<file path="config.mk">
export PLATFORM = ihp-sg13g2
export DESIGN_NAME = cam_ctrl
export DESIGN_NICKNAME = d
export VERILOG_FILES = /design/src/rtl/cam_ctrl.sv
export SDC_FILE = /design/constraint.sdc
export NUM_CORES = 1
export LEC_CHECK = 0
export BUFFER_PORTS_ARGS = -buffer_cell sg13g2_buf_4
export CAP_MARGIN = 0
export CELL_PAD_IN_SITES_DETAIL_PLACEMENT = 2
export CELL_PAD_IN_SITES_GLOBAL_PLACEMENT = 2
export CORE_ASPECT_RATIO = 0.6
export CORE_MARGIN = 20
export CORE_UTILIZATION = 40
export DETAILED_ROUTE_END_ITERATION = 10
export PLACE_DENSITY = 0.88
export SLEW_MARGIN = 20
export SYNTH_ARGS = -nofsm -noshare
export SYNTH_HDL_FRONTEND = slang
export SYNTH_SLANG_ARGS = --single-unit
</file>
<file path="constraint.sdc">
create_clock -name clk -period 4.3 [get_ports clk]
set_input_delay 0.215 -clock clk [delete_from_list [all_inputs] [get_ports clk]]
set_output_delay 0.215 -clock clk [all_outputs]
set_load 0.02 [all_outputs]
</file>
<file path="src/rtl/cam_ctrl.sv">
// -----------------------------------------------------------------------------
// cam_ctrl
//
// Sequencing controller in front of a 32-entry x 32-bit CAM. Accepts one
// LOOKUP / INSERT / DELETE request at a time over a ready/valid handshake.
// Each request becomes a CAM search, optionally followed by a CAM write.
// The controller owns the occupancy bitmap and the free-entry allocator, so
// every key lives in at most one CAM entry.
//
// CAM word layout: {tag, key}. The MSB is the entry-valid tag. A freed entry
// is written with all zeros, so its tag is 0 and a search word, whose tag is
// always 1, can never match it.
//
// Ports
//   clk, reset_i            clock, synchronous active-high reset
//   req_valid_i/ready_o     request handshake
//   req_op_i                00 LOOKUP, 01 INSERT, 10 DELETE, 11 reserved
//   req_key_i               key
//   resp_valid_o/ready_i    response handshake
//   resp_hit_o              key was present before the operation
//   resp_index_o            entry index that was hit, allocated or freed
//   resp_full_o             INSERT missed and no entry was free
//   resp_err_o              reserved opcode
//   count_o                 number of live entries
//   cam_search_o/_data_o    CAM search strobe and search word
//   cam_search_valid_i/_index_i  CAM hit, valid the cycle after the strobe
//   cam_write_o/_index_o/_data_o CAM write strobe, index and word
//
// Optional build macro CAM_CTRL_STATS_EN adds the 16-bit saturating counters
// stat_hit_o, stat_miss_o and stat_full_o. They step on the response
// handshake edge.
// -----------------------------------------------------------------------------
module cam_ctrl #(
    parameter int ARRAY_WIDTH_LOG2 = 5,
    parameter int ARRAY_SIZE_LOG2  = 5
) (
    input  logic                               clk,
    input  logic                               reset_i,
    input  logic                               req_valid_i,
    output logic                               req_ready_o,
    input  logic [1:0]                         req_op_i,
    input  logic [2**ARRAY_WIDTH_LOG2-2:0]     req_key_i,
    output logic                               resp_valid_o,
    input  logic                               resp_ready_i,
    output logic                               resp_hit_o,
    output logic [ARRAY_SIZE_LOG2-1:0]         resp_index_o,
    output logic                               resp_full_o,
    output logic                               resp_err_o,
    output logic [ARRAY_SIZE_LOG2:0]           count_o,
    output logic                               cam_search_o,
    output logic [2**ARRAY_WIDTH_LOG2-1:0]     cam_search_data_o,
    input  logic                               cam_search_valid_i,
    input  logic [ARRAY_WIDTH_LOG2-1:0]        cam_search_index_i,
    output logic                               cam_write_o,
    output logic [ARRAY_WIDTH_LOG2-1:0]        cam_write_index_o,
    output logic [2**ARRAY_WIDTH_LOG2-1:0]     cam_write_data_o
`ifdef CAM_CTRL_STATS_EN
    ,
    output logic [15:0]                        stat_hit_o,
    output logic [15:0]                        stat_miss_o,
    output logic [15:0]                        stat_full_o
`endif
);

    localparam int W  = 2**ARRAY_WIDTH_LOG2;   // CAM word width
    localparam int KW = W - 1;                 // key width
    localparam int N  = 2**ARRAY_SIZE_LOG2;    // entry count
    localparam int IW = ARRAY_SIZE_LOG2;       // entry index width
    localparam int AW = ARRAY_WIDTH_LOG2;      // CAM-side index port width
    localparam int CW = ARRAY_SIZE_LOG2 + 1;   // live-entry count width

    localparam logic [1:0] OP_LOOKUP = 2'b00;
    localparam logic [1:0] OP_INSERT = 2'b01;
    localparam logic [1:0] OP_DELETE = 2'b10;
    localparam logic [1:0] OP_RSVD   = 2'b11;

    typedef enum logic [2:0] {
        ST_IDLE,
        ST_SEARCH,
        ST_WAIT,
        ST_WRITE,
        ST_RESP
    } state_t;

    state_t          state_reg;
    logic [1:0]      op_reg;
    logic [KW-1:0]   key_reg;
    logic [N-1:0]    bitmap_reg;
    logic [CW-1:0]   count_reg;

    logic            req_ready_reg;
    logic            resp_valid_reg;
    logic            resp_hit_reg;
    logic [IW-1:0]   resp_index_reg;
    logic            resp_full_reg;
    logic            resp_err_reg;

    logic            cam_search_reg;
    logic            cam_write_reg;
    logic [IW-1:0]   cam_write_index_reg;
    logic [W-1:0]    cam_write_data_reg;

    // Search result, qualified by the bitmap: a CAM match on an entry the
    // bitmap considers free is not trusted and counts as a miss.
    logic [IW-1:0]   hit_idx;
    logic            search_hit;
    logic            is_full;

    assign hit_idx    = IW'(cam_search_index_i);
    assign search_hit = cam_search_valid_i && bitmap_reg[hit_idx];
    assign is_full    = (count_reg == CW'(N));

    // Lowest-index free entry. Scanning from the top down lets the last
    // assignment, which is the lowest free index, win.
    logic [IW-1:0]   free_idx;

    always_comb begin
        free_idx = '0;
        for (int i = N - 1; i >= 0; i--) begin
            if (!bitmap_reg[i]) begin
                free_idx = IW'(i);
            end
        end
    end

    always_ff @(posedge clk) begin
        if (reset_i) begin
            state_reg           <= ST_IDLE;
            op_reg              <= OP_LOOKUP;
            key_reg             <= '0;
            bitmap_reg          <= '0;
            count_reg           <= '0;
            req_ready_reg       <= 1'b1;
            resp_valid_reg      <= 1'b0;
            resp_hit_reg        <= 1'b0;
            resp_index_reg      <= '0;
            resp_full_reg       <= 1'b0;
            resp_err_reg        <= 1'b0;
            cam_search_reg      <= 1'b0;
            cam_write_reg       <= 1'b0;
            cam_write_index_reg <= '0;
            cam_write_data_reg  <= '0;
        end else begin
            // CAM strobes are single-cycle pulses.
            cam_search_reg <= 1'b0;
            cam_write_reg  <= 1'b0;

            case (state_reg)
                ST_IDLE: begin
                    if (req_valid_i) begin
                        op_reg        <= req_op_i;
                        key_reg       <= req_key_i;
                        req_ready_reg <= 1'b0;
                        if (req_op_i == OP_RSVD) begin
                            state_reg      <= ST_RESP;
                            resp_valid_reg <= 1'b1;
                            resp_err_reg   <= 1'b1;
                            resp_hit_reg   <= 1'b0;
                            resp_full_reg  <= 1'b0;
                            resp_index_reg <= '0;
                        end else begin
                            state_reg      <= ST_SEARCH;
                            cam_search_reg <= 1'b1;
                        end
                    end
                end

                ST_SEARCH: begin
                    state_reg <= ST_WAIT;
                end

                ST_WAIT: begin
                    // Response fields are loaded here. resp_valid_o rises
                    // either now or after the WRITE cycle.
                    resp_err_reg  <= 1'b0;
                    resp_full_reg <= 1'b0;
                    case (op_reg)
                        OP_INSERT: begin
                            if (search_hit) begin
                                state_reg      <= ST_RESP;
                                resp_valid_reg <= 1'b1;
                                resp_hit_reg   <= 1'b1;
                                resp_index_reg <= hit_idx;
                            end else if (is_full) begin
                                state_reg      <= ST_RESP;
                                resp_valid_reg <= 1'b1;
                                resp_hit_reg   <= 1'b0;
                                resp_full_reg  <= 1'b1;
                                resp_index_reg <= '0;
                            end else begin
                                state_reg            <= ST_WRITE;
                                cam_write_reg        <= 1'b1;
                                cam_write_index_reg  <= free_idx;
                                cam_write_data_reg   <= {1'b1, key_reg};
                                bitmap_reg[free_idx] <= 1'b1;
                                count_reg            <= count_reg + 1'b1;
                                resp_hit_reg         <= 1'b0;
                                resp_index_reg       <= free_idx;
                            end
                        end
                        OP_DELETE: begin
                            if (search_hit) begin
                                state_reg           <= ST_WRITE;
                                cam_write_reg       <= 1'b1;
                                cam_write_index_reg <= hit_idx;
                                cam_write_data_reg  <= '0;
                                bitmap_reg[hit_idx] <= 1'b0;
                                count_reg           <= count_reg - 1'b1;
                                resp_hit_reg        <= 1'b1;
                                resp_index_reg      <= hit_idx;
                            end else begin
                                state_reg      <= ST_RESP;
                                resp_valid_reg <= 1'b1;
                                resp_hit_reg   <= 1'b0;
                                resp_index_reg <= '0;
                            end
                        end
                        default: begin
                            // LOOKUP (reserved opcodes never reach WAIT)
                            state_reg      <= ST_RESP;
                            resp_valid_reg <= 1'b1;
                            resp_hit_reg   <= search_hit;
                            resp_index_reg <= search_hit ? hit_idx : '0;
                        end
                    endcase
                end

                ST_WRITE: begin
                    state_reg      <= ST_RESP;
                    resp_valid_reg <= 1'b1;
                end

                ST_RESP: begin
                    // Fields hold until the client takes the response.
                    if (resp_ready_i) begin
                        state_reg      <= ST_IDLE;
                        req_ready_reg  <= 1'b1;
                        resp_valid_reg <= 1'b0;
                        resp_hit_reg   <= 1'b0;
                        resp_index_reg <= '0;
                        resp_full_reg  <= 1'b0;
                        resp_err_reg   <= 1'b0;
                    end
                end

                default: begin
                    state_reg <= ST_IDLE;
                end
            endcase
        end
    end

    assign req_ready_o       = req_ready_reg;
    assign resp_valid_o      = resp_valid_reg;
    assign resp_hit_o        = resp_hit_reg;
    assign resp_index_o      = resp_index_reg;
    assign resp_full_o       = resp_full_reg;
    assign resp_err_o        = resp_err_reg;
    assign count_o           = count_reg;
    assign cam_search_o      = cam_search_reg;
    assign cam_search_data_o = {1'b1, key_reg};
    assign cam_write_o       = cam_write_reg;
    assign cam_write_index_o = AW'(cam_write_index_reg);
    assign cam_write_data_o  = cam_write_data_reg;

`ifdef CAM_CTRL_STATS_EN
    logic [15:0] stat_hit_reg;
    logic [15:0] stat_miss_reg;
    logic [15:0] stat_full_reg;
    logic        resp_done;
    logic        counted_op;

    assign resp_done  = (state_reg == ST_RESP) && resp_ready_i;
    assign counted_op = (op_reg == OP_LOOKUP) || (op_reg == OP_INSERT);

    always_ff @(posedge clk) begin
        if (reset_i) begin
            stat_hit_reg  <= '0;
            stat_miss_reg <= '0;
            stat_full_reg <= '0;
        end else if (resp_done && counted_op) begin
            if (resp_hit_reg) begin
                if (stat_hit_reg != 16'hFFFF) stat_hit_reg <= stat_hit_reg + 16'd1;
            end else begin
                if (stat_miss_reg != 16'hFFFF) stat_miss_reg <= stat_miss_reg + 16'd1;
            end
            if (resp_full_reg && (stat_full_reg != 16'hFFFF)) begin
                stat_full_reg <= stat_full_reg + 16'd1;
            end
        end
    end

    assign stat_hit_o  = stat_hit_reg;
    assign stat_miss_o = stat_miss_reg;
    assign stat_full_o = stat_full_reg;
`endif

endmodule

</file>
* Yosys cells after proc, flatten, opt, wreduce, memory -nomap -nowiden
Index checks and enable logic that the tools add are counted.
Cells by class: $add $sub $neg 2, multipliers 0, div/mod/pow operators 0, magnitude comparators 4, equality and inequality tests 16, shifts and indexed selects 0, multiplexer cells 95, bitwise logic cells 6, reduce and logical (&&, ||, !) cells 17
Operators with widths (number):
- $mux 5 | 42
- $mux 32 | 6
- $pmux 32 s2 | 2
- $and 32x32->32 | 1
- $not 32->32 | 1
- $or 32x32->32 | 1
- $mux 1 | 21
- $mux 3 | 6
- $mux 6 | 3
- $pmux 3 s5 | 1
- $pmux 5 s3 | 1
- $lt 5x6->1 const B | 2
- $ne 2x2->1 const B | 6
- $pmux 6 s2 | 1
- $demux 1 s5 | 2
- $ge 5x1->1 const B | 2
- $pmux 5 s2 | 1
- $pmux 1 s3 | 3
- $add 6x1->6 const B | 1
- $eq 3x2->1 const B | 2
- $eq 6x6->1 const B | 1
- $pmux 1 s2 | 3
- $pmux 3 s2 | 1
- $reduce_and 6->1 | 1
- 21 further kinds | 29
Storage, ports and cells: flip-flop bits (word level) 123, latch bits 0, bits in writable memories 0, bits in read-only memories 0, output and inout bits 87, logic and storage cells 155, memories 0

* Depth between registers and ports, before layout
Gate-level depths: netlist of run 1.
word-level depth 40, gate-level depth with buffers 13

* Least setup slack after synthesis of run 1
OpenSTA, ideal clock, no wires.
path kind in2reg, from input port cam_search_index_i[0], to register count_reg[1], in the netlist count_o[1], library setup time 0.124 ns, arrival 1.506 ns, required time 4.176 ns, slack 2.670 ns, stages on the path 10, path buffers 4, path through buf_8 -> buf_8 -> mux4_1 -> and3_2 -> nor4_2 -> a21o_1 -> buf_2 -> buf_8 -> nor2_1 -> or4_1
On the way: word-level cells in the longest chain between the ends 5, elaborated cells between the ends (all ways) 6
Ends and longest elaborated chain:
- start, declared | RTL line 53 | input logic [ARRAY_WIDTH_LOG2-1:0] cam_search_index_i,
- $bmux 1 s5 (*) | RTL line 110 | assign search_hit = cam_search_valid_i && bitmap_reg[hit_idx];
- $mux 1 (implied by the code) (*) | RTL line 110
- $logic_and 1x1->1 (*) | RTL line 110
- $ne 2x2->1 (no source line)
- $reduce_and 5->1 (no source line) (*)
- end signal, assigned | RTL line 196 | count_reg <= count_reg + 1'b1;
- end signal, assigned | RTL line 208 | count_reg <= count_reg - 1'b1;
- end, declared | RTL line 89 | logic [CW-1:0] count_reg;
Every way passes the cells marked *; elsewhere a longest branch is shown, timed or not. The select of a mux whose other input is x is not followed. A chain may end at the register's enable or synchronous reset.

* Final worst setup path of run 1
from register state_reg[2], to register bitmap_reg[6]
On the way: word-level cells in the longest chain between the ends 2
Ends and longest elaborated chain:
- start, declared | RTL line 85 | state_t state_reg;
- start signal, assigned | RTL line 128 | state_reg <= ST_IDLE;
- start signal, assigned | RTL line 155 | state_reg <= ST_RESP;
- start signal, assigned | RTL line 162 | state_reg <= ST_SEARCH;
- $eq 3x2->1 | RTL line 148 | case (state_reg)
- $reduce_and 5->1 (no source line)
- end signal, assigned | RTL line 131 | bitmap_reg <= '0;
- end signal, assigned by index | RTL line 195 | bitmap_reg[free_idx] <= 1'b1;
- end signal, assigned by index | RTL line 207 | bitmap_reg[hit_idx] <= 1'b0;
- end, declared | RTL line 88 | logic [N-1:0] bitmap_reg;
No other way between the ends.

==> summary.md, run 1 <==
| Metric | Value |
|---|---|
| Final design utilization | `54.8%` |
| Antenna viol nets, final | `0` |
| Post-Syn Instances | `868` |
| Largest cells by area after synthesis | `dfrbpq_1 46%, a21oi_1 8.1%, nand2_1 7.5%` |
| Worst reg2reg path endpoint | `bitmap_reg[6]` |
| Layout cell share with drive strength beyond 1 | `15.7%` |
| Initial antenna violation count | `0` |
| Height of the die | `180 um` |
| Metal3 WL | `22300 um` |
| Nets@finish | `1223` |
| Seq/Total Area, Yosys | `46.2%` |
| Ant diodes | `0` |
| Placer Congestion | `0.514` |
| Net Sw Frac | `24.4%` |
| Yosys warns | `1` |
| Max-Cap Viols | `0` |
| Final WS setup | `1.54 ns` |
| Hold Path Origin | `req_key_i[20]` |
| Ports | `130` |
| Post-synth top area cell | `dfrbpq_1` |
| Max-fanout violation count | `1` |
| Tap cells | `0` |
| First-pass GRT wire length | `69400 um` |
| Post-Place Worst Slack | `1.47 ns` |
| CTS tree | `built` |
| WL final | `49300 um` |
| Reg power frac | `44.1%` |
| Clock transition at path regs | `0.03 ns` |
| Vias | `7983` |
| Internal power | `0.00298 W` |
| Power per cell area | `227 nW/um2` |
| Comb power frac | `14.7%` |
| Reg2reg path depth | `7` |
| Die ar. | `49100 um2` |
| Unrepaired setup endpoints after global routing | `no` |
| Htree depth | `5` |
| Hold Path Stages | `3` |
| Top post-synthesis cells by count | `134 x nand2_1, 123 x dfrbpq_1, 117 x a21oi_1` |
| Failing checks | `max-fanout violations` |
| Avg Inst Size Synth | `15.0 um2` |
| GR Overflow Total | `0` |
| Worst hold margin | `0.0173 ns` |
| Hold endpoint | `key_reg[20]` |
| Initial Util | `41.1%` |
| Final worst-path cycle share | `64.3%` |
| Mapped Area | `13000 um2` |
| Achievable frequency | `0.362 GHz` |
| Setup Buffers After CTS | `0` |
| Syn-to-layout area delta | `33.2%` |
| Post-DP HPWL | `33000 um` |
| CP startpoint kind | `flip-flop` |
| Critical Path Sink Type | `flip-flop` |
| # setup viols final | `0` |
| WP data arrival | `3.01 ns` |
| Placeable Area | `31700 um2` |
| Ys flop type | `dfrbpq_1` |
| Share of the synthesized area in the top cell type | `46.2%` |
| Die W | `273 um` |
| HP Class | `input port to flip-flop` |
| Skew final | `0.00940 ns` |
| Kind of critical path | `flip-flop to flip-flop` |
| Metal4 wire len | `2590 um` |
| Drt first pass iters | `5` |
| Relative slew margins | `66.5%` |
| Register-to-register setup slack | `1.54 ns` |
| Vias in the first global route | `8386` |
| Most common cell in the netlist | `nand2_1` |
| Slew of the pin with the lowest slew margin | `0.839 ns` |
| Setup TNS | `0 ns` |
| Leakage Power | `992 nW` |
| Num rows | `36` |
| CP required | `4.55 ns` |
| Final count of pins violating max slew | `0` |
| Outcome | `finished, violations left` |
| Iter 0 DRT Violations | `666` |
| Clock Power Share | `41.2%` |
| Largest net degree at the start of global routing | `17` |
| Crit-path max FO | `8` |
| Psw | `0.000964 W` |
| Clock tree buffer depth | `3` |
| Worst vdd ir | `5010 uV` |
| Pwr Total | `0.00394 W` |
| CTS buffer count | `49` |
| RR Startpoint | `state_reg[2]` |
| Average routed wire per standard cell | `41.6 um` |
| Skew-Pair Late Insertion Delay | `0.38 ns` |
| Clock Tree Root | `buf_8` |
| Fin crit period | `2.76 ns` |
| Drt drc | `0` |
| CTS sink count | `123` |
| Total track usage | `12.8%` |
| Fin. Hold Viols | `0` |
| Vias per std cell | `6.75` |
| Register bit total from synthesis | `123` |
| I/O Buffers | `128` |
| Distinct cells, synth | `35` |
| DRT Metal2 WL | `24000 um` |
## stage by stage
step / std cells / instance area [um2]
6_report: 1183 / 17400
5_1_grt: 1183 / 17400
4_1_cts: 1181 / 17300
3_5_place_dp: 1115 / 15600
3_3_place_gp: 1115 / 15600
2_1_floorplan: 991 / 13900
## worst max-delay path by stage
stage	from	endpoint	slack (ns)	depth (start not counted)
after floorplan	cam_search_index_i[0]	count_o[1]	2.67	10
after global routing	state_reg[0]	bitmap_reg[26]	1.40	7
after detailed placement	cam_search_index_i[0]	cam_write_data_o[23]	1.47	14
final	state_reg[2]	bitmap_reg[6]	1.54	7
after CTS	state_reg[0]	bitmap_reg[6]	1.71	7
after global placement	cam_search_index_i[0]	bitmap_reg[2]	1.57	11
## worst max-delay path, cell delays in order (launching register included)
cell	delay, ns
dfrbpq_1	0.20
inv_1	0.11
nand3_1	0.32
nor4_2	0.53
a21oi_1	0.29
buf_1	0.21
a221oi_1	0.70
a21o_1	0.27
## power groups by stage
stage | registers (W) | clock network (W) | logic [W]
floorplan | 0.00177 | 0 | 0.000250
global placement | 0.00174 | 0 | 0.000508
detailed placement | 0.00174 | 0 | 0.000524
CTS | 0.00174 | 0.00160 | 0.000550
global route | 0.00175 | 0.00169 | 0.000623
finish | 0.00174 | 0.00162 | 0.000579
## kinds of logic (layout without fill, tap and decap cells)
logic type,Yosys count,in the layout,synth area share [%]
other cells,1,124,0.0557
compound gates,206,206,15.9
flops,123,123,46.2
simple gates,425,425,29.0
mux,16,16,2.53
buf+inv,96,288,6.22
xor+xnor,1,1,0.111
## cell usage in the layout, fill, tap and decap left out, types with 25 or more instances in the layout
| master | n |
|---|---|
| nand2_1 | 134 |
| buf_8 | 33 |
| dfrbpq_1 | 123 |
| a21oi_1 | 117 |
| nor2b_1 | 25 |
| inv_1 | 25 |
| buf_4 | 128 |
| a21o_1 | 31 |
| tiehi | 124 |
| and2_1 | 28 |
| nor2_1 | 42 |
| buf_1 | 72 |
| nand3_1 | 93 |
| o21ai_1 | 34 |
## area by class of cell
cell class	instances	area, um2
fillers	1936	14300
repair buffers	214	2610
multi-input cells	648	6190
flip-flops and latches	123	6030
clock buffers	49	1500
tie cells	124	900
inverters	20	109
clock inverters	5	27.2
## per-layer routing
layer | track usage, % | share of wire [%] | vias up
Metal1 | - | - | 3648
Metal2 | 30.2 | 49 | 3959
Metal3 | 21.7 | 45 | 350
Metal4 | 0.298 | 5.2 | 26
Metal5 | 0.170 | 0.84 | -
## timing repair
| item | CTS | global route |
|---|---|---|
| hold endpoints to repair | 12 | 2 |
| hold buffers | 12 | 2 |
| gates resized for setup | 0 | 0 |
| endpoints found under the setup margin | 0 | 0 |
Power figures use the tool's default switching activity.
==> run 2: changes to the inputs <==
--- a/config.mk
+++ b/config.mk
@@ -5,15 +5,16 @@
 export SDC_FILE = /design/constraint.sdc
 export NUM_CORES = 1
 export LEC_CHECK = 0
+export ABC_AREA = 1
 export BUFFER_PORTS_ARGS = -buffer_cell sg13g2_buf_4
 export CAP_MARGIN = 0
 export CELL_PAD_IN_SITES_DETAIL_PLACEMENT = 2
 export CELL_PAD_IN_SITES_GLOBAL_PLACEMENT = 2
 export CORE_ASPECT_RATIO = 0.6
 export CORE_MARGIN = 20
-export CORE_UTILIZATION = 40
+export CORE_UTILIZATION = 36
 export DETAILED_ROUTE_END_ITERATION = 10
-export PLACE_DENSITY = 0.88
+export PLACE_DENSITY = 0.82
 export SLEW_MARGIN = 20
 export SYNTH_ARGS = -nofsm -noshare
 export SYNTH_HDL_FRONTEND = slang
==> constraint.sdc (replaced) <==
create_clock -name clk -period 2.7 [get_ports clk]
set_input_delay 0.135 -clock clk [delete_from_list [all_inputs] [get_ports clk]]
set_output_delay 0.135 -clock clk [all_outputs]
set_load 0.02 [all_outputs]
==> run 2 against run 1 <==
Against the previous run: the flow still finishes with violations (max-fanout violations); fmax is 14% higher; combinational power is 64% higher; sequential power is 66% higher; critical path depth is 8 higher; power is 61% higher; worst setup slack worse by 1.3 ns; global-route usage is 1.8 points lower; critical endpoint is now count_o[4].
==> summary.md, run 2 <==
| Metric | Value |
|---|---|
| First-pass GRT wire length | `59200 um` |
| CTS buffer count | `49` |
| Skew final | `0.00671 ns` |
| Slew of the pin with the lowest slew margin | `0.528 ns` |
| Worst reg2reg path endpoint | `count_o[4]` |
| CP endpoint | `count_o[4]` |
| Hold Path Origin | `cam_search_index_i[3]` |
| Top post-synthesis cells by count | `123 x dfrbpq_1, 105 x a21oi_1, 78 x o21ai_1` |
| Nets@finish | `1135` |
| Hold Path Stages | `3` |
| Die ar. | `47800 um2` |
| Drt first pass iters | `4` |
| Vias | `6663` |
| Failing checks | `max-fanout violations` |
| Initial Util | `37.5%` |
| Vias per std cell | `6.08` |
| GR Util Metal2 | `28.8%` |
| I/O Buffers | `128` |
| Clock transition at path regs | `0.02 ns` |
| Vias in the first global route | `7132` |
| Drt drc | `0` |
| Mapped Area | `11400 um2` |
| Initial antenna violation count | `0` |
| Clock Tree Root | `buf_8` |
| Relative slew margins | `78.9%` |
| Metal3 GRT Util | `16.8%` |
| Max-Cap Viols | `0` |
| Placer Congestion | `0.558` |
| # setup viols final | `0` |
| Seq/Total Area, Yosys | `53.0%` |
| Largest net degree at the start of global routing | `17` |
| Ys flop type | `dfrbpq_1` |
| RR Startpoint | `bitmap_reg[26]` |
| Final count of pins violating max slew | `0` |
| Most common cell after layout, fill and taps aside | `buf_4` |
| Yosys warns | `1` |
| Num rows | `35` |
| Register bit total from synthesis | `123` |
| Antenna viol nets, final | `0` |
| Unrepaired setup endpoints after global routing | `no` |
| CP required | `2.93 ns` |
| Fin. Hold Viols | `0` |
| HP Class | `input port to flip-flop` |
| Fill count | `1871` |
| Skew-Pair Late Insertion Delay | `0.37 ns` |
| Ant diodes | `0` |
| GR Overflow Total | `0` |
| Largest cells by area after synthesis | `dfrbpq_1 53%, a21oi_1 8.4%, o21ai_1 6.2%` |
| GRT Max-Usage Layer | `Metal2` |
| Reg2reg path depth | `15` |
| Average routed wire per standard cell | `36.3 um` |
| Most frequent cells in the layout | `128 x buf_4, 124 x tiehi, 123 x dfrbpq_1, 105 x a21oi_1, 78 x o21ai_1` |
| Critical Path Sink Type | `flip-flop` |
| Outcome | `finished, violations left` |
| Post-Syn Instances | `735` |
| Leakage Power | `971 nW` |
| Die W | `269 um` |
| Syn-to-layout area delta | `43.7%` |
| Crit-path max FO | `8` |
| Total track usage | `11.1%` |
| Clock tree buffer depth | `3` |
| Post-DP HPWL | `28400 um` |
| Height of the die | `178 um` |
| Tap cells | `0` |
| Register-to-register setup slack | `0.27 ns` |
| CP startpoint | `bitmap_reg[26]` |
| WL final | `39700 um` |
| Post-synth top area cell | `dfrbpq_1` |
| Power per cell area | `390 nW/um2` |
| Worst vdd ir | `11100 uV` |
| Final Non-Filler Cells | `1095` |
| Layout cell share with drive strength beyond 1 | `21.5%` |
| Final worst-path cycle share | `89.9%` |
| Setup TNS | `0 ns` |
| Fin crit period | `2.43 ns` |
| Metal4 Usage GRT | `0.221%` |
| Max-fanout violation count | `1` |
| Iter 0 DRT Violations | `380` |
| CTS tree | `built` |
| Htree depth | `5` |
| Avg Inst Size Synth | `15.5 um2` |
| CP startpoint kind | `flip-flop` |
| Kind of critical path | `flip-flop to flip-flop` |
| Achievable frequency | `0.412 GHz` |
| CTS sink count | `123` |
| Distinct cells, synth | `30` |
| Share of the synthesized area in the top cell type | `53.0%` |
| Placed cell count | `1006` |
| WP data arrival | `2.66 ns` |
| Placeable Area | `30300 um2` |
| Most common cell in the netlist | `dfrbpq_1` |
| Final design utilization | `53.9%` |
| Ports | `130` |
[run 2: kinds of logic (layout without fill, tap and decap cells)]
logic type             count (synthesis)  in the layout  share of synthesized area (%)
AND/OR/NAND/NOR                      255            255                           19.6
AO/OA/AOI/OAI                        237            237                           19.8
flip-flops                           123            123                           53.0
buffers and inverters                113            350                           6.71
XOR/XNOR                               6              6                          0.767
other                                  1            124                         0.0639
[run 2: routing by layer]
layer	vias to the layer above	wire, um
Metal5	-	168
Metal4	14	1160
Metal3	189	16900
Metal2	3241	21500
Metal1	3219	-
[run 2: cell type report]
type                            instances  area (um2)  area share, %
Inverter                               68         396           2.42
Timing Repair Buffer                  228        2900           17.8
Clock inverter                          5        27.2          0.167
Sequential cell                       123        6030           36.9
Clock buffer                           49        1500           9.21
Tie cell                              124         900           5.51
Multi-Input combinational cell        498        4570           28.0
[run 2: through the flow]
stage	hold WS, ns	total power, W	instance area [um2]	setup WS, ns
final	0.0273	0.00636	16300	0.273
after global routing	0.0112	0.00657	16300	0.119
after CTS	0.00888	0.00632	16300	0.236
after detailed placement	0.293	0.00378	14200	0.145
after global placement	0.290	0.00373	14200	0.473
after floorplan	0.234	0.00331	12300	0.917
[run 2: critical path, cell delays in order (launching register included)]
cell,delay (ns)
dfrbpq_1,0.26
a22oi_1,0.14
nand2_1,0.10
a22oi_1,0.11
nand4_1,0.19
nand2_1,0.09
nand3_1,0.12
o21ai_1,0.15
nand2_2,0.14
buf_2,0.17
buf_2,0.14
buf_1,0.16
buf_2,0.16
a21oi_1,0.16
o21ai_1,0.10
a21oi_1,0.10
[run 2: timing repair]
item / in CTS / in global routing
setup buffers: 0 / 1
hold buffers: 34 / 0
hold endpoints to repair: 36 / 0
resized for setup: 0 / 0
endpoints found under the setup margin: 0 / 3
[run 2: how the worst min path moves through the flow]
stage                     slack, ns                   end
final                          0.03  cam_write_index_o[3]
after global routing           0.01          state_reg[2]
after CTS                     0.009  cam_write_index_o[3]
after detailed placement       0.29  cam_write_index_o[4]
after global placement         0.29  cam_write_index_o[4]
after floorplan                0.23            key_reg[0]
[run 2: power breakdown]
part           internal (W)  total (W)  switching [W]
clock network       0.00176    0.00253       0.000770
logic              0.000365   0.000952       0.000588
registers           0.00276    0.00288       0.000123
==> run 3: changes to the inputs <==
--- a/config.mk
+++ b/config.mk
@@ -5,14 +5,14 @@
 export SDC_FILE = /design/constraint.sdc
 export NUM_CORES = 1
 export LEC_CHECK = 0
-export ABC_AREA = 1
+export ABC_AREA = 0
 export BUFFER_PORTS_ARGS = -buffer_cell sg13g2_buf_4
 export CAP_MARGIN = 0
 export CELL_PAD_IN_SITES_DETAIL_PLACEMENT = 2
 export CELL_PAD_IN_SITES_GLOBAL_PLACEMENT = 2
 export CORE_ASPECT_RATIO = 0.6
 export CORE_MARGIN = 20
-export CORE_UTILIZATION = 36
+export CORE_UTILIZATION = 37
 export DETAILED_ROUTE_END_ITERATION = 10
 export PLACE_DENSITY = 0.82
 export SLEW_MARGIN = 20
==> run 3 against run 2 <==
Against the previous run: the flow still finishes with violations (max-fanout violations); clock skew up 0.0047 ns; flip-flop and latch count stayed put; worst hold slack better by 0.018 ns; register-to-register slack better by 0.25 ns; die area increased by 9.4%; via count grew 18%; routed wire length is 21% higher; cell count increased by 11%; global-route usage up 1.1 points; core utilization shrank 1.3 points; final area rose by 9.1%; critical path type unchanged.
==> summary.md, run 3 (same netlist as run 1, synthesis figures left out) <==
| Metric | Value |
|---|---|
| Internal power | `0.00476 W` |
| Tap cells | `0` |
| # setup viols final | `0` |
| WP data arrival | `2.44 ns` |
| Syn-to-layout area delta | `36.7%` |
| GRT Max-Usage Layer | `Metal2` |
| I/O Buffers | `128` |
| Die W | `282 um` |
| Htree depth | `5` |
| Outcome | `finished, violations left` |
| First-pass GRT wire length | `71000 um` |
| CP startpoint kind | `flip-flop` |
| Layout cell share with drive strength beyond 1 | `15.4%` |
| Post_cts resized | `0` |
| Max-Cap Viols | `0` |
| Worst hold margin | `0.0456 ns` |
| Metal3 GRT Util | `20.3%` |
| Height of the die | `185 um` |
| RR Startpoint | `state_reg[0]` |
| Fin crit period | `2.18 ns` |
| Clock tree buffer depth | `3` |
| Psw | `0.00151 W` |
| Reg2reg path depth | `7` |
| Kind of critical path | `flip-flop to flip-flop` |
| CTS buffer count | `49` |
| GR Overflow Total | `0` |
| Drt drc | `0` |
| Relative slew margins | `77.2%` |
| CP required | `2.96 ns` |
| Failing checks | `max-fanout violations` |
| Largest net degree at the start of global routing | `17` |
| Hold Path Stages | `4` |
| Clock Power Share | `41.1%` |
| Critical Path Sink Type | `flip-flop` |
| Unrepaired setup endpoints after global routing | `no` |
| Post-Place Worst Slack | `0.529 ns` |
| WL final | `48100 um` |
| Nets@finish | `1259` |
| Final worst-path cycle share | `80.7%` |
| CP startpoint | `state_reg[0]` |
| Antenna viol nets, final | `0` |
| Net Sw Frac | `24.0%` |
| CP endpoint | `bitmap_reg[6]` |
| Leakage Power | `1090 nW` |
| Max-fanout violation count | `1` |
| Vias per std cell | `6.43` |
| Crit-path max FO | `8` |
| Initial Util | `38.5%` |
| Setup Buffers After CTS | `0` |
| Fin. Hold Viols | `0` |
| Total track usage | `12.2%` |
| Ant diodes | `0` |
| Skew-Pair Late Insertion Delay | `0.38 ns` |
| Average routed wire per standard cell | `39.5 um` |
| Skew final | `0.0114 ns` |
| Power per cell area | `352 nW/um2` |
| Initial antenna violation count | `0` |
| Worst reg2reg path endpoint | `bitmap_reg[6]` |
| Fill count | `2132` |
| Placeable Area | `33800 um2` |
| Comb power frac | `14.8%` |
| Iter 0 DRT Violations | `502` |
| Ports | `130` |
| Vias in the first global route | `8419` |
| Worst vdd ir | `8990 uV` |
| CTS sink count | `123` |
| Metal4 Usage GRT | `0.279%` |
| GR Util Metal2 | `29.2%` |
| Drt first pass iters | `4` |
| Setup TNS | `0 ns` |
| Reg power frac | `44.1%` |
| Most common cell after layout, fill and taps aside | `nand2_1` |
| CTS tree | `built` |
| Register-to-register setup slack | `0.52 ns` |
| Achievable frequency | `0.459 GHz` |
| Pwr Total | `0.00627 W` |
| Num rows | `37` |
| Final count of pins violating max slew | `0` |
| Clock Tree Root | `buf_8` |
| Most frequent cells in the layout | `134 x nand2_1, 128 x buf_4, 124 x tiehi, 123 x dfrbpq_1, 117 x a21oi_1` |
| Vias | `7833` |
| HP Class | `input port to flip-flop` |
| Clock transition at path regs | `0.03 ns` |
| Die ar. | `52300 um2` |
| Slew of the pin with the lowest slew margin | `0.572 ns` |
| Placer Congestion | `0.549` |
| Final WS setup | `0.521 ns` |
| Post-DP HPWL | `33900 um` |
-- run 3: changes by cell type in the layout (fill, tap and decap cells not counted), moves of 12 or more --
cell / delta
a21oi_1: +12
and2_1: +26
nor2b_1: +23
nand2_2: -33
nor4_1: +16
inv_1: -40
a21o_1: +30
nor2_1: -18
buf_1: +27
nand2_1: +60
mux2_1: +14
a22oi_1: -40
o21ai_1: -44
nand3_1: +62
-- run 3: metrics by stage --
stage | cell area [um2] | cells | util, %
finish | 17800 | 1219 | 52.6
global route | 17800 | 1219 | 52.6
CTS | 17800 | 1219 | 52.6
detailed placement | 15700 | 1131 | 46.5
global placement | 15700 | 1131 | 46.5
floorplan | 13900 | 991 | -
-- run 3: worst min path at each step --
stage	to	slack (ns)	from
after global routing	bitmap_reg[31]	0.004	cam_search_index_i[3]
after global placement	resp_index_o[2]	0.29	resp_index_o[2]
after floorplan	key_reg[0]	0.24	req_key_i[0]
after CTS	bitmap_reg[31]	0.03	cam_search_index_i[2]
final	bitmap_reg[31]	0.05	cam_search_index_i[3]
after detailed placement	cam_write_data_o[22]	0.30	cam_write_data_o[22]
-- run 3: layout make-up --
| type | instances | area, um2 | area share (%) |
|---|---|---|---|
| Multi-Input combinational cell | 648 | 6190 | 34.7 |
| Tie cell | 124 | 900 | 5.05 |
| Sequential cell | 123 | 6030 | 33.8 |
| Inverter | 20 | 109 | 0.611 |
| Timing Repair Buffer | 250 | 3060 | 17.2 |
| Clock inverter | 5 | 27.2 | 0.153 |
| Clock buffer | 49 | 1500 | 8.45 |
-- run 3: worst max-delay path: stages (launching register included) --
cell	delay, ns
dfrbpq_1	0.22
inv_1	0.10
nand3_1	0.35
nor4_2	0.46
a21oi_1	0.26
a221oi_1	0.17
buf_1	0.31
a21o_1	0.20
-- run 3: routing by layer --
metal	part of all wire [%]	vias to the layer above	wire length (um)
Metal1	-	3740	-
Metal2	50	3908	24200
Metal3	47	178	22700
Metal4	2.3	7	1090
Metal5	0.30	-	143
-- run 3: power groups by stage --
| stage | combinational [W] | sequential (W) | clock, W |
|---|---|---|---|
| finish | 0.000926 | 0.00277 | 0.00258 |
| detailed placement | 0.000853 | 0.00278 | 0 |
| global placement | 0.000833 | 0.00277 | 0 |
| CTS | 0.000896 | 0.00276 | 0.00254 |
| floorplan | 0.000397 | 0.00281 | 0 |
| global route | 0.00101 | 0.00278 | 0.00268 |
-- run 3: timing repair --
item | CTS | global route
hold buffers | 34 | 0
endpoints found under the hold margin | 34 | 0
setup endpoints to repair | 0 | 0
